This design was run with modified .lib files in place of the original ASAP7 PDK's. Gate delays, capacitances and power were changed (see the excerpt below), so these are not the results of the original ASAP7. The PDK's .lef, .gds and wire RC files are unchanged.

--- src/rtl/mc_ctrl.sv ---
// mc_ctrl: multicycle control unit for a MIPS subset (FETCH/DECODE/EXEC/MEM/WB).
// Control outputs decode combinationally from state and instruction fields; instr_cnt counts retirements.
module mc_ctrl (
  input  logic        clk,
  input  logic        reset,
  input  logic [5:0]  opcode,
  input  logic [5:0]  funct,
  input  logic        zero,
  output logic        PCWr,
  output logic [1:0]  PCsrc,
  output logic        IRWr,
  output logic        RegWr,
  output logic        MemWr,
  output logic        ALUSrc,
  output logic        ExtOp,
  output logic [1:0]  RegDst,
  output logic [1:0]  MemtoReg,
  output logic [1:0]  ALUOp,
  output logic [2:0]  state,
  output logic [31:0] instr_cnt
);

  typedef enum logic [2:0] {
    FETCH  = 3'd0,
    DECODE = 3'd1,
    EXEC   = 3'd2,
    MEM    = 3'd3,
    WB     = 3'd4
  } state_t;

  state_t cur, nxt;

  logic is_r, is_addu, is_subu, is_jr, is_ori, is_lw, is_sw, is_beq, is_lui, is_j, is_jal;
  logic illegal;
  logic pc_wr, ir_wr, reg_wr, mem_wr;
  logic retire;

  always_comb begin
    is_r    = (opcode == 6'b000000);
    is_addu = is_r && (funct == 6'b100001);
    is_subu = is_r && (funct == 6'b100011);
    is_jr   = is_r && (funct == 6'b001000);
    is_ori  = (opcode == 6'b001101);
    is_lw   = (opcode == 6'b100011);
    is_sw   = (opcode == 6'b101011);
    is_beq  = (opcode == 6'b000100);
    is_lui  = (opcode == 6'b001111);
    is_j    = (opcode == 6'b000010);
    is_jal  = (opcode == 6'b000011);
    illegal = !(is_addu || is_subu || is_jr || is_ori || is_lw || is_sw ||
                is_beq || is_lui || is_j || is_jal);
  end

  always_comb begin
    nxt      = FETCH;
    pc_wr    = 1'b0;
    ir_wr    = 1'b0;
    reg_wr   = 1'b0;
    mem_wr   = 1'b0;
    PCsrc    = '0;
    ALUSrc   = 1'b0;
    ExtOp    = 1'b0;
    RegDst   = '0;
    MemtoReg = '0;
    ALUOp    = '0;

    // ALU controls stay at their EXEC values through MEM and WB to keep operands stable
    if (cur == EXEC || cur == MEM || cur == WB) begin
      ALUSrc = is_ori || is_lw || is_sw || is_lui;
      ExtOp  = is_lw || is_sw || is_beq;
      if (is_subu || is_beq)  ALUOp = 2'b01;
      else if (is_ori)        ALUOp = 2'b10;
      else if (is_lui)        ALUOp = 2'b11;
    end

    case (cur)
      FETCH: begin
        ir_wr = 1'b1;
        pc_wr = 1'b1;
        nxt   = DECODE;
      end
      DECODE: begin
        if (is_j || is_jal) begin
          pc_wr = 1'b1;
          PCsrc = 2'b10;
        end
        if (is_jal) begin
          reg_wr   = 1'b1;
          RegDst   = 2'b10;
          MemtoReg = 2'b10;
        end
        if (is_jr) begin
          pc_wr = 1'b1;
          PCsrc = 2'b11;
        end
        nxt = (is_j || is_jal || is_jr || illegal) ? FETCH : EXEC;
      end
      EXEC: begin
        if (is_beq) begin
          PCsrc = 2'b01;
          pc_wr = zero;
          nxt   = FETCH;
        end else if (is_lw || is_sw) begin
          nxt = MEM;
        end else begin
          nxt = WB;
        end
      end
      MEM: begin
        mem_wr = is_sw;
        nxt    = is_lw ? WB : FETCH;
      end
      WB: begin
        reg_wr   = 1'b1;
        RegDst   = (is_addu || is_subu) ? 2'b01 : 2'b00;
        MemtoReg = is_lw ? 2'b01 : 2'b00;
        nxt      = FETCH;
      end
      default: nxt = FETCH;
    endcase
  end

  assign retire = (cur != FETCH) && (nxt == FETCH);

  always_ff @(posedge clk or posedge reset) begin
    if (reset) begin
      cur       <= FETCH;
      instr_cnt <= '0;
    end else begin
      cur <= nxt;
      if (retire) instr_cnt <= instr_cnt + 32'd1;
    end
  end

  // Write enables are masked directly by reset so an aborted instruction cannot write
  assign PCWr  = pc_wr  && !reset;
  assign IRWr  = ir_wr  && !reset;
  assign RegWr = reg_wr && !reset;
  assign MemWr = mem_wr && !reset;
  assign state = cur;

endmodule

--- config.mk ---
export PLATFORM = asap7
export DESIGN_NAME = mc_ctrl
export DESIGN_NICKNAME = d
export VERILOG_FILES = /design/src/rtl/mc_ctrl.sv
export SDC_FILE = /design/constraint.sdc
export NUM_CORES = 1
export LEC_CHECK = 0
export BC_NLDM_LIB_FILES = /design/modified/asap7sc7p5t_AO_RVT_FF_nldm_211120.lib /design/modified/asap7sc7p5t_INVBUF_RVT_FF_nldm_220122.lib /design/modified/asap7sc7p5t_OA_RVT_FF_nldm_211120.lib /design/modified/asap7sc7p5t_SIMPLE_RVT_FF_nldm_211120.lib /design/modified/asap7sc7p5t_SEQ_RVT_FF_nldm_220123.lib
export BUFFER_PORTS_ARGS = -buffer_cell BUFx2_ASAP7_75t_R
export CAP_MARGIN = 40
export CORE_ASPECT_RATIO = 0.6
export CORE_MARGIN = 3
export CORE_UTILIZATION = 25
export CORNER = BC
export DETAILED_ROUTE_END_ITERATION = 16
export PLACE_DENSITY = 0.49
export SLEW_MARGIN = 20
export SYNTH_ARGS = -nofsm -noshare
export SYNTH_HDL_FRONTEND = slang
export SYNTH_SLANG_ARGS = --single-unit
--- constraint.sdc ---
# times in ps, capacitances in fF
create_clock -name clk -period 485 [get_ports clk]
set_clock_uncertainty 15 [all_clocks]
set_input_delay 72.75 -clock clk [delete_from_list [all_inputs] [get_ports clk]]
set_output_delay 72.75 -clock clk [all_outputs]
set_load 2 [all_outputs]
--- asap7_excerpts/config.mk ---
# Some lines of asap7/config.mk
# A value set with ?= is a default, which the design's own settings replace.
export DONT_USE_CELLS          = *x1p*_ASAP7* *xp*_ASAP7*
export DONT_USE_CELLS          += SDF* ICG*
export MIN_ROUTING_LAYER       ?= M2
export MIN_CLK_ROUTING_LAYER   ?= M4
export MAX_ROUTING_LAYER       ?= M7
--- asap7_excerpts/tech.lef ---
# Some lines of asap7/lef/asap7_tech_1x_201209.lef
LAYER M1
  TYPE ROUTING ;
  DIRECTION VERTICAL ;
  PITCH 0.036 ;
  WIDTH 0.018 ;
END M1
LAYER M2
  TYPE ROUTING ;
  DIRECTION HORIZONTAL ;
  WIDTH 0.018 ;
  PITCH 0.045 0.036 ;
END M2
LAYER M3
  TYPE ROUTING ;
  DIRECTION VERTICAL ;
  PITCH 0.036 ;
  WIDTH 0.018 ;
END M3
LAYER M4
  TYPE ROUTING ;
  DIRECTION HORIZONTAL ;
  PITCH 0.048 ;
  WIDTH 0.024 ;
END M4
LAYER M5
  TYPE ROUTING ;
  DIRECTION VERTICAL ;
  PITCH 0.048 ;
  WIDTH 0.024 ;
END M5
LAYER M6
  TYPE ROUTING ;
  DIRECTION HORIZONTAL ;
  PITCH 0.064 ;
  WIDTH 0.032 ;
END M6
LAYER M7
  TYPE ROUTING ;
  DIRECTION VERTICAL ;
  PITCH 0.064 ;
  WIDTH 0.032 ;
  TYPE ROUTING ;
  DIRECTION VERTICAL ;
END M7
# Some lines of asap7/lef/asap7sc7p5t_28_R_1x_220121a.lef
SITE asap7sc7p5t
  CLASS CORE ;
  SIZE 0.054 BY 0.270 ;
END asap7sc7p5t
--- asap7_excerpts/setRC.tcl ---
# Some lines of asap7/setRC.tcl
# kohm/um and fF/um, for estimates until the routed wires are extracted.
set_layer_rc -layer M2 -resistance 4.62311E-02 -capacitance 1.84542E-01
set_layer_rc -layer M3 -resistance 3.63251E-02 -capacitance 1.53955E-01
set_layer_rc -layer M4 -resistance 2.03083E-02 -capacitance 1.89434E-01
set_layer_rc -layer M5 -resistance 1.93005E-02 -capacitance 1.71593E-01
set_layer_rc -layer M6 -resistance 1.18619E-02 -capacitance 1.76146E-01
set_layer_rc -layer M7 -resistance 1.25311E-02 -capacitance 1.47030E-01
set_wire_rc -signal -resistance 3.23151E-02 -capacitance 1.73323E-01
set_wire_rc -clock -resistance 5.13971E-02 -capacitance 1.44549E-01
--- asap7_excerpts/modified/cells.lib ---
/* Modified .lib (not the original ASAP7 values) */
/* Excerpt of the modified library that the flow read. It holds, for a selection of cell families,
   the type with the most total area after synthesis of the first run. Some cells of the worst setup
   path after synthesis of the first run are included. Delay tables are given for some arcs of that
   path, cut to the rows and columns near its slews and loads. The other tables are samples, cut to
   their first index points. Units and nominal conditions, the same in each file, are given once.
   Other cells, attributes and tables are omitted. */
/* /design/modified/asap7sc7p5t_AO_RVT_FF_nldm_211120.lib (modified) */
library (asap7sc7p5t_AO_RVT_FF_nldm_211120) {
  delay_model : table_lookup;
  capacitive_load_unit (1,ff);
  leakage_power_unit : "1pW";
  time_unit : "1ps";
  voltage_unit : "1V";
  nom_voltage : 0.77;
  lu_table_template (delay_template_7x7_x1) {
    variable_1 : input_net_transition;
    variable_2 : total_output_net_capacitance;
  }
  cell (AO21x1_ASAP7_75t_R) {
    area : 0.08748;
    leakage_power () {
      value : 36.0866;
    }
    pin (Y) {
      direction : output;
      function : "(A1 * A2) + (B)";
      max_capacitance : 46.08;
      timing () {
        related_pin : "A1";
        timing_sense : positive_unate;
        timing_type : combinational;
        cell_rise (delay_template_7x7_x1) {
          index_1 ("5, 10, 20");
          index_2 ("0.72, 1.44");
          values ( \
            "19.4427, 23.0294", \
            "20.8271, 24.4197", \
            "23.1192, 26.7775" \
          );
        }
      }
    }
    pin (A1) {
      direction : input;
      capacitance : 0.601408;
    }
    pin (A2) {
      direction : input;
      capacitance : 0.615148;
    }
    pin (B) {
      direction : input;
      capacitance : 0.615429;
    }
  }
}
/* /design/modified/asap7sc7p5t_INVBUF_RVT_FF_nldm_220122.lib (modified) */
library (asap7sc7p5t_INVBUF_RVT_FF_nldm_211120) {
  lu_table_template (delay_template_7x7_x1) {
    variable_1 : input_net_transition;
    variable_2 : total_output_net_capacitance;
  }
  power_lut_template (power_template_7x7_x1) {
    variable_1 : input_transition_time;
    variable_2 : total_output_net_capacitance;
  }
  cell (BUFx2_ASAP7_75t_R) {
    area : 0.0729;
    leakage_power () {
      value : 59.1454;
    }
    pin (Y) {
      direction : output;
      function : "A";
      max_capacitance : 92.16;
    }
    pin (A) {
      direction : input;
      capacitance : 0.525108;
    }
  }
  cell (BUFx3_ASAP7_75t_R) {
    area : 0.08748;
    pin (Y) {
      direction : output;
      function : "A";
      max_capacitance : 92.16;
      timing () {
        related_pin : "A";
        timing_sense : positive_unate;
        timing_type : combinational;
        cell_fall (delay_template_7x7_x1) {
          index_1 ("10, 20");
          index_2 ("5.76, 11.52");
          values ( \
            "33.6853, 42.6126", \
            "39.4246, 48.3756" \
          );
        }
      }
    }
    pin (A) {
      direction : input;
      capacitance : 0.631097;
    }
  }
  cell (INVx1_ASAP7_75t_R) {
    area : 0.04374;
    leakage_power () {
      value : 25.7668;
    }
    pin (Y) {
      direction : output;
      function : "!A";
      max_capacitance : 46.08;
      timing () {
        related_pin : "A";
        timing_sense : negative_unate;
        timing_type : combinational;
        cell_rise (delay_template_7x7_x1) {
          index_1 ("5, 10, 20");
          index_2 ("0.72, 1.44, 2.88");
          values ( \
            "10.0902, 13.9269, 21.4397", \
            "12.9616, 17.1939, 24.6729", \
            "17.0252, 22.647, 31.5056" \
          );
        }
      }
      internal_power () {
        related_pin : "A";
        rise_power (power_template_7x7_x1) {
          index_1 ("5, 10, 20");
          index_2 ("0.72, 1.44");
          values ( \
            "0.21856, 0.225096", \
            "0.210435, 0.214369", \
            "0.213273, 0.21481" \
          );
        }
      }
    }
    pin (A) {
      direction : input;
      capacitance : 0.779436;
    }
  }
}
/* /design/modified/asap7sc7p5t_OA_RVT_FF_nldm_211120.lib (modified) */
library (asap7sc7p5t_OA_RVT_FF_nldm_211120) {
  lu_table_template (delay_template_7x7_x1) {
    variable_1 : input_net_transition;
    variable_2 : total_output_net_capacitance;
  }
  cell (OAI21x1_ASAP7_75t_R) {
    area : 0.11664;
    leakage_power () {
      value : 37.5456;
    }
    pin (Y) {
      direction : output;
      function : "(!A1 * !A2) + (!B)";
      max_capacitance : 46.08;
      timing () {
        related_pin : "A1";
        timing_sense : negative_unate;
        timing_type : combinational;
        cell_rise (delay_template_7x7_x1) {
          index_1 ("5, 10");
          index_2 ("0.72, 1.44, 2.88");
          values ( \
            "8.38651, 10.494, 14.5717", \
            "10.0425, 12.1169, 16.2071" \
          );
        }
      }
    }
    pin (A1) {
      direction : input;
      capacitance : 1.05333;
    }
    pin (A2) {
      direction : input;
      capacitance : 0.917082;
    }
    pin (B) {
      direction : input;
      capacitance : 1.17206;
    }
  }
}
/* /design/modified/asap7sc7p5t_SIMPLE_RVT_FF_nldm_211120.lib (modified) */
library (asap7sc7p5t_SIMPLE_RVT_FF_nldm_250407) {
  lu_table_template (delay_template_7x7) {
    variable_1 : input_net_transition;
    variable_2 : total_output_net_capacitance;
  }
  power_lut_template (power_template_7x7) {
    variable_1 : input_transition_time;
    variable_2 : total_output_net_capacitance;
  }
  cell (AND3x1_ASAP7_75t_R) {
    area : 0.08748;
    cell_leakage_power : 32.886;
    leakage_power () {
      value : 32.886;
    }
    pin (Y) {
      direction : output;
      function : "(A * B * C)";
      max_capacitance : 46.08;
      timing () {
        related_pin : "A";
        timing_sense : positive_unate;
        timing_type : combinational;
        cell_rise (delay_template_7x7) {
          index_1 ("5, 10");
          index_2 ("0.72, 1.44, 2.88");
          values ( \
            "27.5792, 32.0615, 39.7153", \
            "29.7778, 34.2352, 41.8772" \
          );
        }
      }
    }
    pin (A) {
      direction : input;
      capacitance : 0.574923;
    }
    pin (B) {
      direction : input;
      capacitance : 0.538953;
    }
    pin (C) {
      direction : input;
      capacitance : 0.567967;
    }
  }
  cell (NAND2x1_ASAP7_75t_R) {
    area : 0.08748;
    cell_leakage_power : 42.3532;
    leakage_power () {
      value : 42.3532;
    }
    pin (Y) {
      direction : output;
      function : "(!A) + (!B)";
      max_capacitance : 46.08;
      timing () {
        related_pin : "A";
        timing_sense : negative_unate;
        timing_type : combinational;
        cell_rise (delay_template_7x7) {
          index_1 ("5, 10");
          index_2 ("0.72, 1.44, 2.88");
          values ( \
            "13.4936, 16.9775, 23.7498", \
            "16.3455, 19.8503, 26.6686" \
          );
        }
      }
    }
    pin (A) {
      direction : input;
      capacitance : 1.0574;
    }
    pin (B) {
      direction : input;
      capacitance : 1.05894;
    }
  }
  cell (NOR2x1_ASAP7_75t_R) {
    area : 0.08748;
    cell_leakage_power : 20.1841;
    leakage_power () {
      value : 20.1841;
    }
    pin (Y) {
      direction : output;
      function : "(!A * !B)";
      max_capacitance : 46.08;
      timing () {
        related_pin : "A";
        timing_sense : negative_unate;
        timing_type : combinational;
        cell_rise (delay_template_7x7) {
          index_1 ("5, 10");
          index_2 ("0.72, 1.44");
          values ( \
            "8.23732, 10.5307", \
            "9.71692, 12.0835" \
          );
        }
      }
    }
    pin (A) {
      direction : input;
      capacitance : 0.81708;
    }
    pin (B) {
      direction : input;
      capacitance : 0.828143;
    }
  }
  cell (OR3x1_ASAP7_75t_R) {
    area : 0.08748;
    cell_leakage_power : 27.6665;
    leakage_power () {
      value : 27.6665;
    }
    pin (Y) {
      direction : output;
      function : "(A) + (B) + (C)";
      max_capacitance : 46.08;
      timing () {
        related_pin : "C";
        timing_sense : positive_unate;
        timing_type : combinational;
        cell_fall (delay_template_7x7) {
          index_1 ("10, 20, 40");
          index_2 ("0.72, 1.44");
          values ( \
            "35.6942, 40.1336", \
            "38.6399, 43.0588", \
            "43.0533, 47.6181" \
          );
        }
      }
    }
    pin (A) {
      direction : input;
      capacitance : 0.732138;
    }
    pin (B) {
      direction : input;
      capacitance : 0.686769;
    }
    pin (C) {
      direction : input;
      capacitance : 0.72382;
    }
  }
  cell (OR4x1_ASAP7_75t_R) {
    area : 0.10206;
    pin (Y) {
      direction : output;
      function : "(A) + (B) + (C) + (D)";
      max_capacitance : 46.08;
      timing () {
        related_pin : "C";
        timing_sense : positive_unate;
        timing_type : combinational;
        cell_fall (delay_template_7x7) {
          index_1 ("20, 40, 80");
          index_2 ("0.72, 1.44");
          values ( \
            "47.8715, 52.8288", \
            "53.0186, 58.1633", \
            "61.0552, 66.3336" \
          );
        }
      }
    }
    pin (A) {
      direction : input;
      capacitance : 0.735762;
    }
    pin (B) {
      direction : input;
      capacitance : 0.687282;
    }
    pin (C) {
      direction : input;
      capacitance : 0.685814;
    }
    pin (D) {
      direction : input;
      capacitance : 0.706096;
    }
  }
  cell (OR5x1_ASAP7_75t_R) {
    area : 0.11664;
    pin (Y) {
      direction : output;
      function : "(A) + (B) + (C) + (D) + (E)";
      max_capacitance : 46.08;
      timing () {
        related_pin : "B";
        timing_sense : positive_unate;
        timing_type : combinational;
        cell_fall (delay_template_7x7) {
          index_1 ("20, 40, 80");
          index_2 ("1.44, 2.88");
          values ( \
            "58.5062, 67.398", \
            "65.5931, 74.5573", \
            "76.4894, 85.7037" \
          );
        }
      }
    }
    pin (A) {
      direction : input;
      capacitance : 0.635421;
    }
    pin (B) {
      direction : input;
      capacitance : 0.585175;
    }
    pin (C) {
      direction : input;
      capacitance : 0.582931;
    }
    pin (D) {
      direction : input;
      capacitance : 0.583386;
    }
    pin (E) {
      direction : input;
      capacitance : 0.629047;
    }
  }
  cell (TIEHIx1_ASAP7_75t_R) {
    area : 0.04374;
    cell_leakage_power : 0.363235;
    leakage_power () {
      value : 0.363235;
    }
    pin (H) {
      direction : output;
      function : "1";
    }
  }
  cell (XNOR2x2_ASAP7_75t_R) {
    area : 0.16038;
    cell_leakage_power : 81.8135;
    leakage_power () {
      value : 81.8135;
    }
    pin (Y) {
      direction : output;
      function : "(A * B) + (!A * !B)";
      max_capacitance : 92.16;
      timing () {
        related_pin : "B";
        timing_sense : non_unate;
        timing_type : combinational;
        cell_rise (delay_template_7x7) {
          index_1 ("5, 10, 20");
          index_2 ("1.44, 2.88");
          values ( \
            "29.4066, 32.7026", \
            "31.5346, 34.8204", \
            "35.3543, 38.6381" \
          );
        }
      }
      internal_power () {
        related_pin : "B";
        rise_power (power_template_7x7) {
          index_1 ("5, 10, 20");
          index_2 ("1.44, 2.88, 5.76");
          values ( \
            "1.14032, 1.15832, 1.17359", \
            "1.12943, 1.14635, 1.16255", \
            "1.12282, 1.14008, 1.15644" \
          );
        }
      }
    }
    pin (A) {
      direction : input;
      capacitance : 0.919904;
    }
    pin (B) {
      direction : input;
      capacitance : 0.862189;
    }
  }
}
/* /design/modified/asap7sc7p5t_SEQ_RVT_FF_nldm_220123.lib (modified) */
library (asap7sc7p5t_SEQ_RVT_FF_nldm_220123) {
  lu_table_template (delay_template_7x7) {
    variable_1 : input_net_transition;
    variable_2 : total_output_net_capacitance;
  }
  power_lut_template (passive_power_template_7x1) {
    variable_1 : input_transition_time;
  }
  cell (DFFASRHQNx1_ASAP7_75t_R) {
    area : 0.37908;
    leakage_power () {
      value : 146.817;
    }
    pin (QN) {
      direction : output;
      function : "IQN";
      max_capacitance : 46.08;
      timing () {
        related_pin : "CLK";
        timing_sense : non_unate;
        timing_type : rising_edge;
        cell_fall (delay_template_7x7) {
          index_1 ("5, 10");
          index_2 ("2.88, 5.76");
          values ( \
            "69.1998, 83.4571", \
            "71.4759, 85.7289" \
          );
        }
      }
    }
    pin (CLK) {
      direction : input;
      capacitance : 0.39749;
      internal_power () {
        when : "(!D * !RESETN * !SETN * !QN)";
        rise_power (passive_power_template_7x1) {
          index_1 ("5, 10");
          values ( \
            "0.27429, 0.270321" \
          );
        }
      }
    }
    pin (D) {
      direction : input;
      capacitance : 0.492509;
    }
    pin (RESETN) {
      direction : input;
      capacitance : 0.634298;
    }
    pin (SETN) {
      direction : input;
      capacitance : 0.919923;
    }
    ff (IQN,IQNN) {
      clear : "!SETN";
      clocked_on : "CLK";
      next_state : "!D";
      preset : "!RESETN";
    }
  }
}
# results with the modified .lib
## Word-level counts from Yosys, hierarchy flattened

Cells that the tools add are included.

| operators by class | value |
|---|---|
| add/sub/neg operators | 1 |
| eq/ne operators | 14 |
| mux-type cells | 28 |
| reduce and logical (&&, ||, !) cells | 34 |

Operators with widths:

| operator | number |
|---|---|
| 32-bit by 1-bit adder with 32-bit output (second input constant) | 1 |
| 6-bit equality test (second input constant) | 4 |
| 1-bit logical OR | 20 |
| 6-bit by 4-bit equality test with 1-bit output (second input constant) | 3 |
| 2-bit two-way mux | 8 |
| 6-bit by 2-bit equality test with 1-bit output (second input constant) | 2 |
| 2-bit case mux with 2 select lines | 3 |
| 3-bit case mux with 4 select lines | 1 |
| 1-bit two-way mux | 11 |
| 3-bit two-way mux | 3 |
| 1-bit logical AND | 8 |
| 3-bit by 2-bit equality test with 1-bit output (second input constant) | 2 |
| 6-bit by 3-bit equality test with 1-bit output (second input constant) | 1 |
| 3-bit logical NOT | 2 |
| 6-bit logical NOT | 1 |
| 3-bit by 1-bit equality test with 1-bit output (second input constant) | 1 |
| 3-bit equality test (second input constant) | 1 |
| 1-bit case mux with 3 select lines | 1 |
| 3-bit nonzero test | 1 |
| 1-bit logical NOT | 2 |
| 1-bit case mux with 2 select lines | 1 |

| word-level totals | value |
|---|---|
| bits in registers | 35 |
| input bits | 15 |
| output and inout port bits | 49 |
| logic and storage cells | 79 |

## Logic depth before layout (Yosys ltp)

Gate-level depths: netlist of the first run.

| logic depth | value |
|---|---|
| depth after elaboration | 17 |
| depth in mapped cells | 10 |
| depth with buffers taken out | 8 |

## Worst setup path after synthesis of the first run

No wires, ideal clock.

| timing | value |
|---|---|
| path kind | reg2reg |
| start | register instr_cnt[1] |
| end | register instr_cnt[30] |
| library setup time | 22.1 ps |
| arrival | 436.3 ps |
| required time | 447.9 ps |
| setup slack | 11.5 ps |
| cell stages (with the launch flop) | 8 |
| buffers on the path | 1 |
| clock period less this slack | 473.5 ps |
| path through | DFFASRHQNx1 > OR5x1 > OR3x1 > OR5x1 > OR4x1 > BUFx3 > OR4x1 > XNOR2x2 |

| on the way | value |
|---|---|
| word-level cells in the longest chain between the ends | 1 |

RTL lines:

| what | RTL line | text |
|---|---|---|
| from (decl) | 20 | `output logic [31:0] instr_cnt` |
| from (signal assigned) | 131 | `if (retire) instr_cnt <= instr_cnt + 32'd1;` |
| 32-bit by 1-bit adder with 32-bit output | 131 |  |

Every way passes these cells.
A chain may end at the register's enable or synchronous reset.

## Worst setup path after layout of the first run

| timing | value |
|---|---|
| start | input port opcode[1] |
| end | output port PCWr |

| on the way | value |
|---|---|
| word-level cells in the longest chain between the ends | 6 |
| elaborated cells between the ends (all ways) | 11 |
| those cells by class | eq/ne: 3; mux: 4; reduce/logical: 4 |

RTL lines:

| what | RTL line | text |
|---|---|---|
| from (decl) | 6 | `input logic [5:0] opcode,` |
| 6-bit by 2-bit equality test with 1-bit output, on equally long branches | 48, 49 |  |
| 1-bit logical OR | 83 | `if (is_j \|\| is_jal) begin` |
| 1-bit two-way mux | 83 |  |
| 1-bit two-way mux | 92 | `if (is_jr) begin` |
| 1-bit case mux with 3 select lines * | 76 | `case (cur)` |
| 1-bit logical AND * | 136 | `assign PCWr = pc_wr && !reset;` |
| to (decl) | 9 | `output logic PCWr,` |

Every way passes the cells marked *; elsewhere a longest branch is shown, timed or not.

## Cells and area after synthesis of the first run, for the excerpt's cell types

Cells by type:

| cell | number | area (µm²) |
|---|---|---|
| DFFASRHQNx1 | 35 | 13.268 |
| XNOR2x2 | 19 | 3.047 |
| INVx1 | 49 | 2.143 |
| OR3x1 | 15 | 1.312 |
| OAI21x1 | 10 | 1.166 |
| OR4x1 | 10 | 1.021 |
| AND3x1 | 11 | 0.962 |
| OR5x1 | 6 | 0.700 |
| AO21x1 | 5 | 0.437 |
| BUFx2 | 5 | 0.364 |
| BUFx3 | 2 | 0.175 |
| NAND2x1 | 1 | 0.087 |
| NOR2x1 | 1 | 0.087 |
| TIEHIx1 | 1 | 0.044 |
| types not in the excerpt (12) | 44 | 4.855 |
| total | 214 | 29.670 |

## Worst setup path after synthesis of the first run, arc by arc

No wires, ideal clock.

| launch | value |
|---|---|
| path kind | reg2reg |
| launch clock arrival | 0.0 ps |

Arc by arc:

| cell | pins | edge in and out | input transition (ps) | fanout | output load (fF) | arc delay (ps) |
|---|---|---|---|---|---|---|
| DFFASRHQNx1 | CLK to QN | rise to fall | 0.0 | 5 | 3.91 | 72.0 |
| OR5x1 | B to Y | fall to fall | 46.9 | 3 | 2.45 | 73.8 |
| OR3x1 | C to Y | fall to fall | 36.4 | 2 | 1.23 | 45.4 |
| OR5x1 | D to Y | fall to fall | 20.6 | 4 | 2.75 | 71.8 |
| OR4x1 | C to Y | fall to fall | 38.7 | 1 | 0.63 | 52.1 |
| BUFx3 | A to Y | fall to fall | 17.2 | 8 | 6.27 | 38.6 |
| OR4x1 | C to Y | fall to fall | 25.6 | 1 | 0.78 | 49.7 |
| XNOR2x2 | B to Y | fall to rise | 19.0 | 1 | 0.49 | 32.8 |

| at the end point | value |
|---|---|
| arrival | 436.3 ps |
| required time | 447.9 ps |
| setup slack | 11.5 ps |

# results with the modified .lib
==> flow_metrics.py, run 1 <==
metrics = {
    "status": {
        "status": "completed",
    },
    "routing": {
        "vias": 2392,
        "routed_via_density": 5.94,
        "wl_m2_um": 346,
        "routed-wl-m3_um": 309,
        "drc": 0,
        "ant_nets": 0,
        "firstDrtPassIters": 4,
        "first_iter_violations": 12,
        "wl_m4_um": 87,
        "routedWlPerCell_um": 2.02,
        "drt_wl_total_um": 815,
    },
    "global_routing": {
        "grt_pass1_vias": 2121,
        "grt_usage_pct": 3.26,
        "overflow": 0,
        "grt_pass1_wl_um": 1180,
        "grt_max_degree": 22,
    },
    "worst_setup_path": {
        "worstSetupPathType": "in -> out",
        "rr_endpoint": "instr_cnt[30]$_DFFE_PP0P_",
        "start_kind": "primary input",
        "critical_path_arrival_ps": 383,
        "rr_startpoint": "instr_cnt[3]$_DFFE_PP0P_",
        "startpoint": "opcode[1]",
        "end_kind": "output pin",
        "crit_required_ps": 397,
        "r2r_slack_ps": 21,
        "critPathMaxFanout": 5,
        "crit_path_end": "PCWr",
        "rr_worst_depth": 6,
    },
    "die": {
        "row_count": 30,
        "core_um2": 114,
        "start_util_pct": 26.1,
        "die-width_um": 20.1,
        "io_pins": 64,
        "die_area_um2": 290,
        "fp.dieH_um": 14.4,
    },
    "synth": {
        "synth_top_cell_area_share_pct": 44.7,
        "yosys-top-cells-area": "DFFASRHQNx1 45%, XNOR2x2 10%, INVx1 7.2%",
        "ys_types": 26,
        "avgSynthCellArea_um2": 0.139,
        "yosysMostFrequentCell": "INVx1",
        "synth_largest_area_cell": "DFFASRHQNx1",
        "synthArstFlopShare_pct": 100,
        "syn_area_um2": 29.7,
        "ys_ff_latch": 35,
        "synth_warnings": 1,
        "yosysSeqAreaShare_pct": 44.7,
        "synth_flop_cell": "DFFASRHQNx1",
        "syn_inst": 214,
        "yosys-top-cells-count": "49 x INVx1, 35 x DFFASRHQNx1, 19 x XNOR2x2",
    },
    "timing": {
        "hold_viol_final": 0,
        "tightest_slew_ps": 99.4,
        "maxSlewViolCount": 0,
        "relSlewSlack_pct": 68.9,
        "max_freq_ghz": 2.13,
        "min_period_ps": 470,
        "finalSetupViolCount": 0,
        "worst_slack_ps": 14.6,
        "fin_crit_sh_pct": 97.0,
        "rsz0062_at_grt": "no",
    },
    "final_layout": {
        "num-fill-cells": 589,
        "regArea_um2": 13.3,
        "diodes": 0,
        "syn_to_final_growth_pct": 36.1,
        "multi_input_area_um2": 13.4,
        "utilization_pct": 35.5,
        "final_nets": 357,
        "drive_above_1_share_pct": 44.6,
    },
    "pwr": {
        "p_leak_nw": 14.8,
        "p_per_area_nw_per_um2": 8180,
        "irDropWorstVdd_mv": 1.89,
        "total_power_mw": 0.331,
    },
    "place": {
        "hpwl_um": 683,
        "port_buffers": 63,
        "place_congestion": 0.539,
        "pre_cts_ws_ps": -19.6,
    },
    "cts": {
        "clock_latency_ps": 79,
        "h-tree-depth": 2,
        "cts_tree": "done",
        "clock_tree.root_cell": "BUFx4",
        "cts_buffers": 5,
        "clockBufferDepth": 2,
        "path_clk_slew_ps": 28,
        "clock_sinks": 35,
    },
    "worst_hold_path": {
        "hold_path.class": "in -> async",
    },
    "flow_run": {
        "cap_viol_max_count": 0,
    },
}
## cell usage in the layout (no fill, tap or decap), drive strengths merged
master     count
OR5            6
NAND2          1
OR4           10
OR2            5
DFFASRHQN     35
OA21           6
AND2          12
INV           51
AND4           5
XNOR2         22
OAI21         10
OA211          3
AO22           1
OR3           18
AND5           2
AND3          11
BUF          102
AO21           5
TIEHI         35
NOR2           1
AO32           2
## area by class of cell
cell class | instances | share of cell area (%)
Clock inverter | 2 | 0.253
Sequential cell | 35 | 32.9
Multi-Input combinational cell | 120 | 33.1
Tie cell | 35 | 3.79
Clock buffer | 6 | 1.62
Inverter | 49 | 5.38
Tap cell | 60 | 4.33
Timing Repair Buffer | 96 | 18.6
## metrics by stage
step | std cells | setup TNS, ps | area, um2 | hold WS [ps]
2_1_floorplan | 248 | 0 | 31.2 | 52.0
3_3_place_gp | 391 | -105 | 39.3 | 56.7
3_5_place_dp | 391 | -207 | 39.3 | 56.2
4_1_cts | 400 | 0 | 40.1 | 21.6
5_1_grt | 403 | 0 | 40.4 | 21.8
6_report | 403 | 0 | 40.4 | 22.3
## logic make-up (layout without fill, tap and decap cells)
| family | Yosys count | after routing | synth area share (%) |
|---|---|---|---|
| simple gates | 71 | 71 | 23.2 |
| buf+inv | 58 | 153 | 10.0 |
| flops | 35 | 35 | 44.7 |
| compound gates | 27 | 27 | 9.88 |
| xor+xnor | 22 | 22 | 12.0 |
| other cells | 1 | 35 | 0.147 |
## worst min-delay path by stage
| stage | startpoint | endpoint | slack [ps] | depth (start not counted) |
|---|---|---|---|---|
| after floorplan | instr_cnt[18]$_DFFE_PP0P_ | instr_cnt[18]$_DFFE_PP0P_ | 52 | 2 |
| after global routing | reset | state[1]$_DFF_PP0_ | 22 | 3 |
| final | reset | state[1]$_DFF_PP0_ | 22 | 3 |
| after detailed placement | instr_cnt[18]$_DFFE_PP0P_ | instr_cnt[18]$_DFFE_PP0P_ | 56 | 2 |
| after global placement | instr_cnt[17]$_DFFE_PP0P_ | instr_cnt[18]$_DFFE_PP0P_ | 57 | 2 |
| after CTS | reset | instr_cnt[5]$_DFFE_PP0P_ | 22 | 3 |
## layer usage
metal  global-route usage, %  up-vias  share of wire (%)
M5                      1.77        0                8.7
M3                      5.00      130                 38
M2                      7.38     1290                 42
M7                         0        -                  0
M4                      2.03       55                 11
M1                         -      917                  -
M6                         0        0                  0
## critical path, cell delays in order
cell,delay [ps]
BUFx2,28
OR4x1,54
OR5x1,54
AO21x1,33
BUFx3,31
INVx2,14
AO22x1,30
AND3x1,32
BUFx3,31
## report_power, final
part	internal [mW]	total, mW	switching (mW)	leakage, nW
Combinational	0.0831	0.155	0.0718	11.2
Sequential	0.0974	0.117	0.0197	3.22
Clock	0.0262	0.0585	0.0323	0.386
Total	0.207	0.331	0.124	14.8
## registers in the layout (all words and copies together) (netlist names)
register,flops
instr_cnt,32
state,3
## timing repair
item | CTS | global route
resized for setup | 0 | 2
hold buffers | 1 | 0
setup endpoints to repair | 0 | 2
setup buffers | 0 | 3
hold endpoints to repair | 4 | 0
Power figures use the tool's default switching activity.
==> run 2: changes to the inputs <==
- RECOVER_POWER: default -> 25
# results with the modified .lib
==> flow_metrics.py, run 2 (synthesized netlist as in run 1, its figures left out) <==
metrics = {
    "worst_hold_path": {
        "hold_path.class": "in -> async",
    },
    "global_routing": {
        "grt_pass1_vias": 2121,
        "grt_usage_pct": 3.26,
        "overflow": 0,
        "grt_max_degree": 22,
        "grt_pass1_wl_um": 1180,
    },
    "cts": {
        "path_clk_slew_ps": 28,
        "clock_latency_ps": 79,
        "clockBufferDepth": 2,
        "clock_tree.root_cell": "BUFx4",
        "cts_buffers": 5,
        "h-tree-depth": 2,
        "clock_sinks": 35,
        "cts_tree": "done",
    },
    "pwr": {
        "p_per_area_nw_per_um2": 8190,
        "p_leak_nw": 14.8,
        "irDropWorstVdd_mv": 1.89,
    },
    "timing": {
        "max_freq_ghz": 2.12,
        "finalSetupViolCount": 0,
        "rsz0062_at_grt": "no",
        "tightest_slew_ps": 190,
        "min_period_ps": 472,
        "holdWs_ps": 45.9,
        "maxSlewViolCount": 0,
        "hold_viol_final": 0,
        "worst_slack_ps": 13.5,
        "relSlewSlack_pct": 40.7,
        "fin_crit_sh_pct": 97.2,
    },
    "worst_setup_path": {
        "crit_required_ps": 397,
        "end_kind": "output pin",
        "critPathMaxFanout": 5,
        "critical_path_arrival_ps": 384,
        "rr_startpoint": "instr_cnt[3]$_DFFE_PP0P_",
        "worstSetupPathType": "in -> out",
        "startpoint": "opcode[1]",
        "start_kind": "primary input",
        "r2r_slack_ps": 21,
    },
    "routing": {
        "vias": 2392,
        "first_iter_violations": 12,
        "drc": 0,
        "routedWlPerCell_um": 2.02,
        "wl_m4_um": 87,
        "highest_layer": "M5",
        "routed-wl-m3_um": 309,
        "routed_via_density": 5.94,
        "firstDrtPassIters": 4,
        "wl_m2_um": 346,
        "ant_nets": 0,
        "drt_wl_total_um": 815,
    },
    "place": {
        "place_congestion": 0.539,
        "place_inst": 391,
        "place_area_um2": 39.3,
        "pre_cts_ws_ps": -19.6,
        "hpwl_um": 683,
        "port_buffers": 63,
    },
    "final_layout": {
        "drive_above_1_share_pct": 44.3,
        "largest_reg_flops": 32,
        "layout_commonest_cell": "BUFx2",
        "final_nets": 357,
        "utilization_pct": 35.5,
        "diodes": 0,
        "stdcell_area_um2": 40.4,
        "syn_to_final_growth_pct": 36.0,
        "finalNonFillerCells": 403,
        "final_cell_mix": "65 x BUFx2, 49 x INVx1, 35 x DFFASRHQNx1, 35 x TIEHIx1, 30 x BUFx3",
        "registers.top_by_ff_count": "instr_cnt",
    },
    "die": {
        "io_pins": 64,
        "row_count": 30,
        "fp.dieH_um": 14.4,
        "die_area_um2": 290,
        "core_um2": 114,
        "start_util_pct": 26.1,
        "die-width_um": 20.1,
    },
    "flow_run": {
        "cap_viol_max_count": 0,
    },
    "status": {
        "status": "completed",
    },
}
==> run 2: path summary, 6_finish.rpt <==
check / endpoint / cells past startpoint
worst max-delay path: PCWr / 9
worst max register to register: instr_cnt[30]$_DFFE_PP0P_ / 6
max in group asynchronous: instr_cnt[27]$_DFFE_PP0P_ / 4
worst min-delay path: state[1]$_DFF_PP0_ / 3
worst min register to register: instr_cnt[18]$_DFFE_PP0P_ / 2
min in group clk: instr_cnt[18]$_DFFE_PP0P_ / 2
==> run 2: per-layer routing <==
layer  up-vias  track usage [%]
M5           0             1.77
M2        1290             7.38
M4          55             2.03
M1         917                -
M3         130             5.00
M7           -                0
M6           0                0
==> run 2: through the flow <==
| step | setup TNS (ps) | power [mW] |
|---|---|---|
| global route | 0 | 0.347 |
| floorplan | 0 | 0.226 |
| CTS | 0 | 0.334 |
| detailed placement | -207 | 0.275 |
| global placement | -105 | 0.276 |
| finish | 0 | 0.330 |
==> run 2: layout make-up <==
type	count	area [um2]
inverters	49	2.16
clock buffers	6	0.656
clock inverters	2	0.102
flip-flops and latches	35	13.3
multi-input cells	120	13.4
well taps	60	1.75
repair buffers	96	7.51
fillers	589	73.4
tie cells	35	1.53
==> run 2: critical path: stages <==
cell	delay, ps
BUFx2	28
OR4x1	54
OR5x1	54
AO21x1	33
BUFx3	31
INVx2	14
AO22x1	30
AND3x1	32
BUFx3	32
==> run 2: report_power, final <==
part	total [mW]	switching (mW)	internal, mW
Sequential	0.117	0.0197	0.0975
Clock	0.0585	0.0323	0.0262
Combinational	0.155	0.0717	0.0831
==> run 2: timing repair <==
| action | 4_1_cts | 5_1_grt |
|---|---|---|
| hold endpoints to repair | 4 | 0 |
| gates resized for setup | 0 | 2 |
| setup buffers | 0 | 3 |
| hold buffers | 1 | 0 |
| setup endpoints to repair | 0 | 2 |
==> run 3: changes to the inputs <==
- PLACE_DENSITY: 0.49 -> default
# results with the modified .lib
==> flow_metrics.py, run 3 (synthesized netlist as in run 1, its figures left out) <==
metrics = {
    "die": {
        "core_um2": 114,
        "fp.dieH_um": 14.4,
        "row_count": 30,
        "io_pins": 64,
        "die-width_um": 20.1,
        "start_util_pct": 26.1,
        "die_area_um2": 290,
    },
    "routing": {
        "firstDrtPassIters": 3,
        "first_iter_violations": 68,
        "drt_wl_total_um": 831,
        "ant_nets": 0,
        "drc": 0,
        "vias": 2404,
        "routed_via_density": 6.04,
        "routedWlPerCell_um": 2.09,
    },
    "worst_setup_path": {
        "rr_startpoint": "instr_cnt[4]$_DFFE_PP0P_",
        "end_kind": "output pin",
        "r2r_slack_ps": 19,
        "critical_path_arrival_ps": 387,
        "rr_worst_depth": 6,
        "worstSetupPathType": "in -> out",
        "start_kind": "primary input",
        "crit_required_ps": 397,
        "critPathMaxFanout": 5,
        "rr_endpoint": "instr_cnt[30]$_DFFE_PP0P_",
        "startpoint": "opcode[1]",
    },
    "status": {
        "status": "completed",
    },
    "final_layout": {
        "layout_commonest_cell": "BUFx2",
        "num-fill-cells": 563,
        "final_cell_mix": "64 x BUFx2, 49 x INVx1, 35 x DFFASRHQNx1, 35 x TIEHIx1, 26 x BUFx3",
        "registers.top_by_ff_count": "instr_cnt",
        "largest_reg_flops": 32,
        "final_nets": 352,
        "drive_above_1_share_pct": 43.5,
        "diodes": 0,
        "syn_to_final_growth_pct": 34.6,
    },
    "timing": {
        "maxSlewViolCount": 0,
        "hold_viol_final": 0,
        "fin_crit_sh_pct": 98.0,
        "finalSetupViolCount": 0,
        "rsz0062_at_grt": "no",
        "relSlewSlack_pct": 64.9,
        "worst_slack_ps": 9.88,
        "min_period_ps": 475,
        "max_freq_ghz": 2.10,
        "fin_tns_setup_ps": 0,
        "holdWs_ps": 2.62,
        "tightest_slew_ps": 112,
    },
    "global_routing": {
        "overflow": 0,
        "grt_max_degree": 22,
        "grt_pass1_wl_um": 1240,
        "grt_pass1_vias": 2193,
        "grt_usage_pct": 3.38,
    },
    "cts": {
        "clock_latency_ps": 79,
        "path_clk_slew_ps": 26,
        "cts_resized": 0,
        "clock_tree.root_cell": "BUFx4",
        "cts_setup_buffers": 0,
        "h-tree-depth": 2,
        "clock_sinks": 35,
        "cts_buffers": 5,
        "hold_buffers": 0,
        "cts_tree": "done",
        "clockBufferDepth": 2,
    },
    "place": {
        "pre_cts_ws_ps": -10.9,
        "place_congestion": 0.535,
        "port_buffers": 63,
        "hpwl_um": 707,
    },
    "pwr": {
        "irDropWorstVdd_mv": 1.63,
        "p_leak_nw": 14.4,
        "p_per_area_nw_per_um2": 8110,
    },
    "flow_run": {
        "cap_viol_max_count": 0,
    },
    "worst_hold_path": {
        "hold_path.class": "in -> async",
    },
}
run 3: cell types whose count changed in the layout (fill, tap and decap cells not counted), sizes merged:
| cell | previous run | this run |
|---|---|---|
| BUF | 102 | 97 |
run 3: stage by stage:
stage | std cells | total power, mW | utilization (%) | instance area (um2)
global route | 398 | 0.341 | 35.1 | 39.9
finish | 398 | 0.324 | 35.1 | 39.9
detailed placement | 390 | 0.275 | 34.5 | 39.2
global placement | 390 | 0.275 | 34.5 | 39.2
CTS | 398 | 0.328 | 35.1 | 39.9
floorplan | 248 | 0.226 | - | 31.2
run 3: power breakdown:
group          internal [mW]  switching, mW  leakage, nW
Sequential            0.0974         0.0200         3.22
Combinational         0.0821         0.0708         10.8
Clock                 0.0224         0.0312        0.314
run 3: area by class of cell:
class                      count  area (um2)  area share (%)
tie                           35        1.53            3.83
clock inverter                 2      0.0875           0.219
inverter                      49        2.17            5.44
timing repair buffer          91        7.16            17.9
tap                           60        1.75            4.38
multi-input combinational    120        13.4            33.5
clock buffer                   6       0.583            1.46
sequential                    35        13.3            33.2
run 3: critical path, cell delays in order:
cell	delay, ps
BUFx2	28
OR4x1	54
OR5x1	59
AO21x1	31
BUFx3	32
INVx2	15
AO22x1	30
AND3x1	32
BUFx3	31
run 3: worst max path at each step:
stage | slack [ps] | depth (start not counted) | endpoint
after detailed placement | -11 | 8 | instr_cnt[30]$_DFFE_PP0P_
after global routing | 0.2 | 9 | PCWr
after CTS | 5 | 9 | PCWr
after floorplan | 12 | 7 | instr_cnt[30]$_DFFE_PP0P_
final | 10 | 9 | PCWr
after global placement | -8 | 8 | instr_cnt[30]$_DFFE_PP0P_
run 3: layer usage:
metal	vias to the layer above	wire length [um]	GRT usage, %
M7	-	0	0
M6	0	0	0
M5	0	65	1.55
M4	52	104	2.35
M3	150	317	5.27
M2	1295	344	7.62
M1	907	-	-
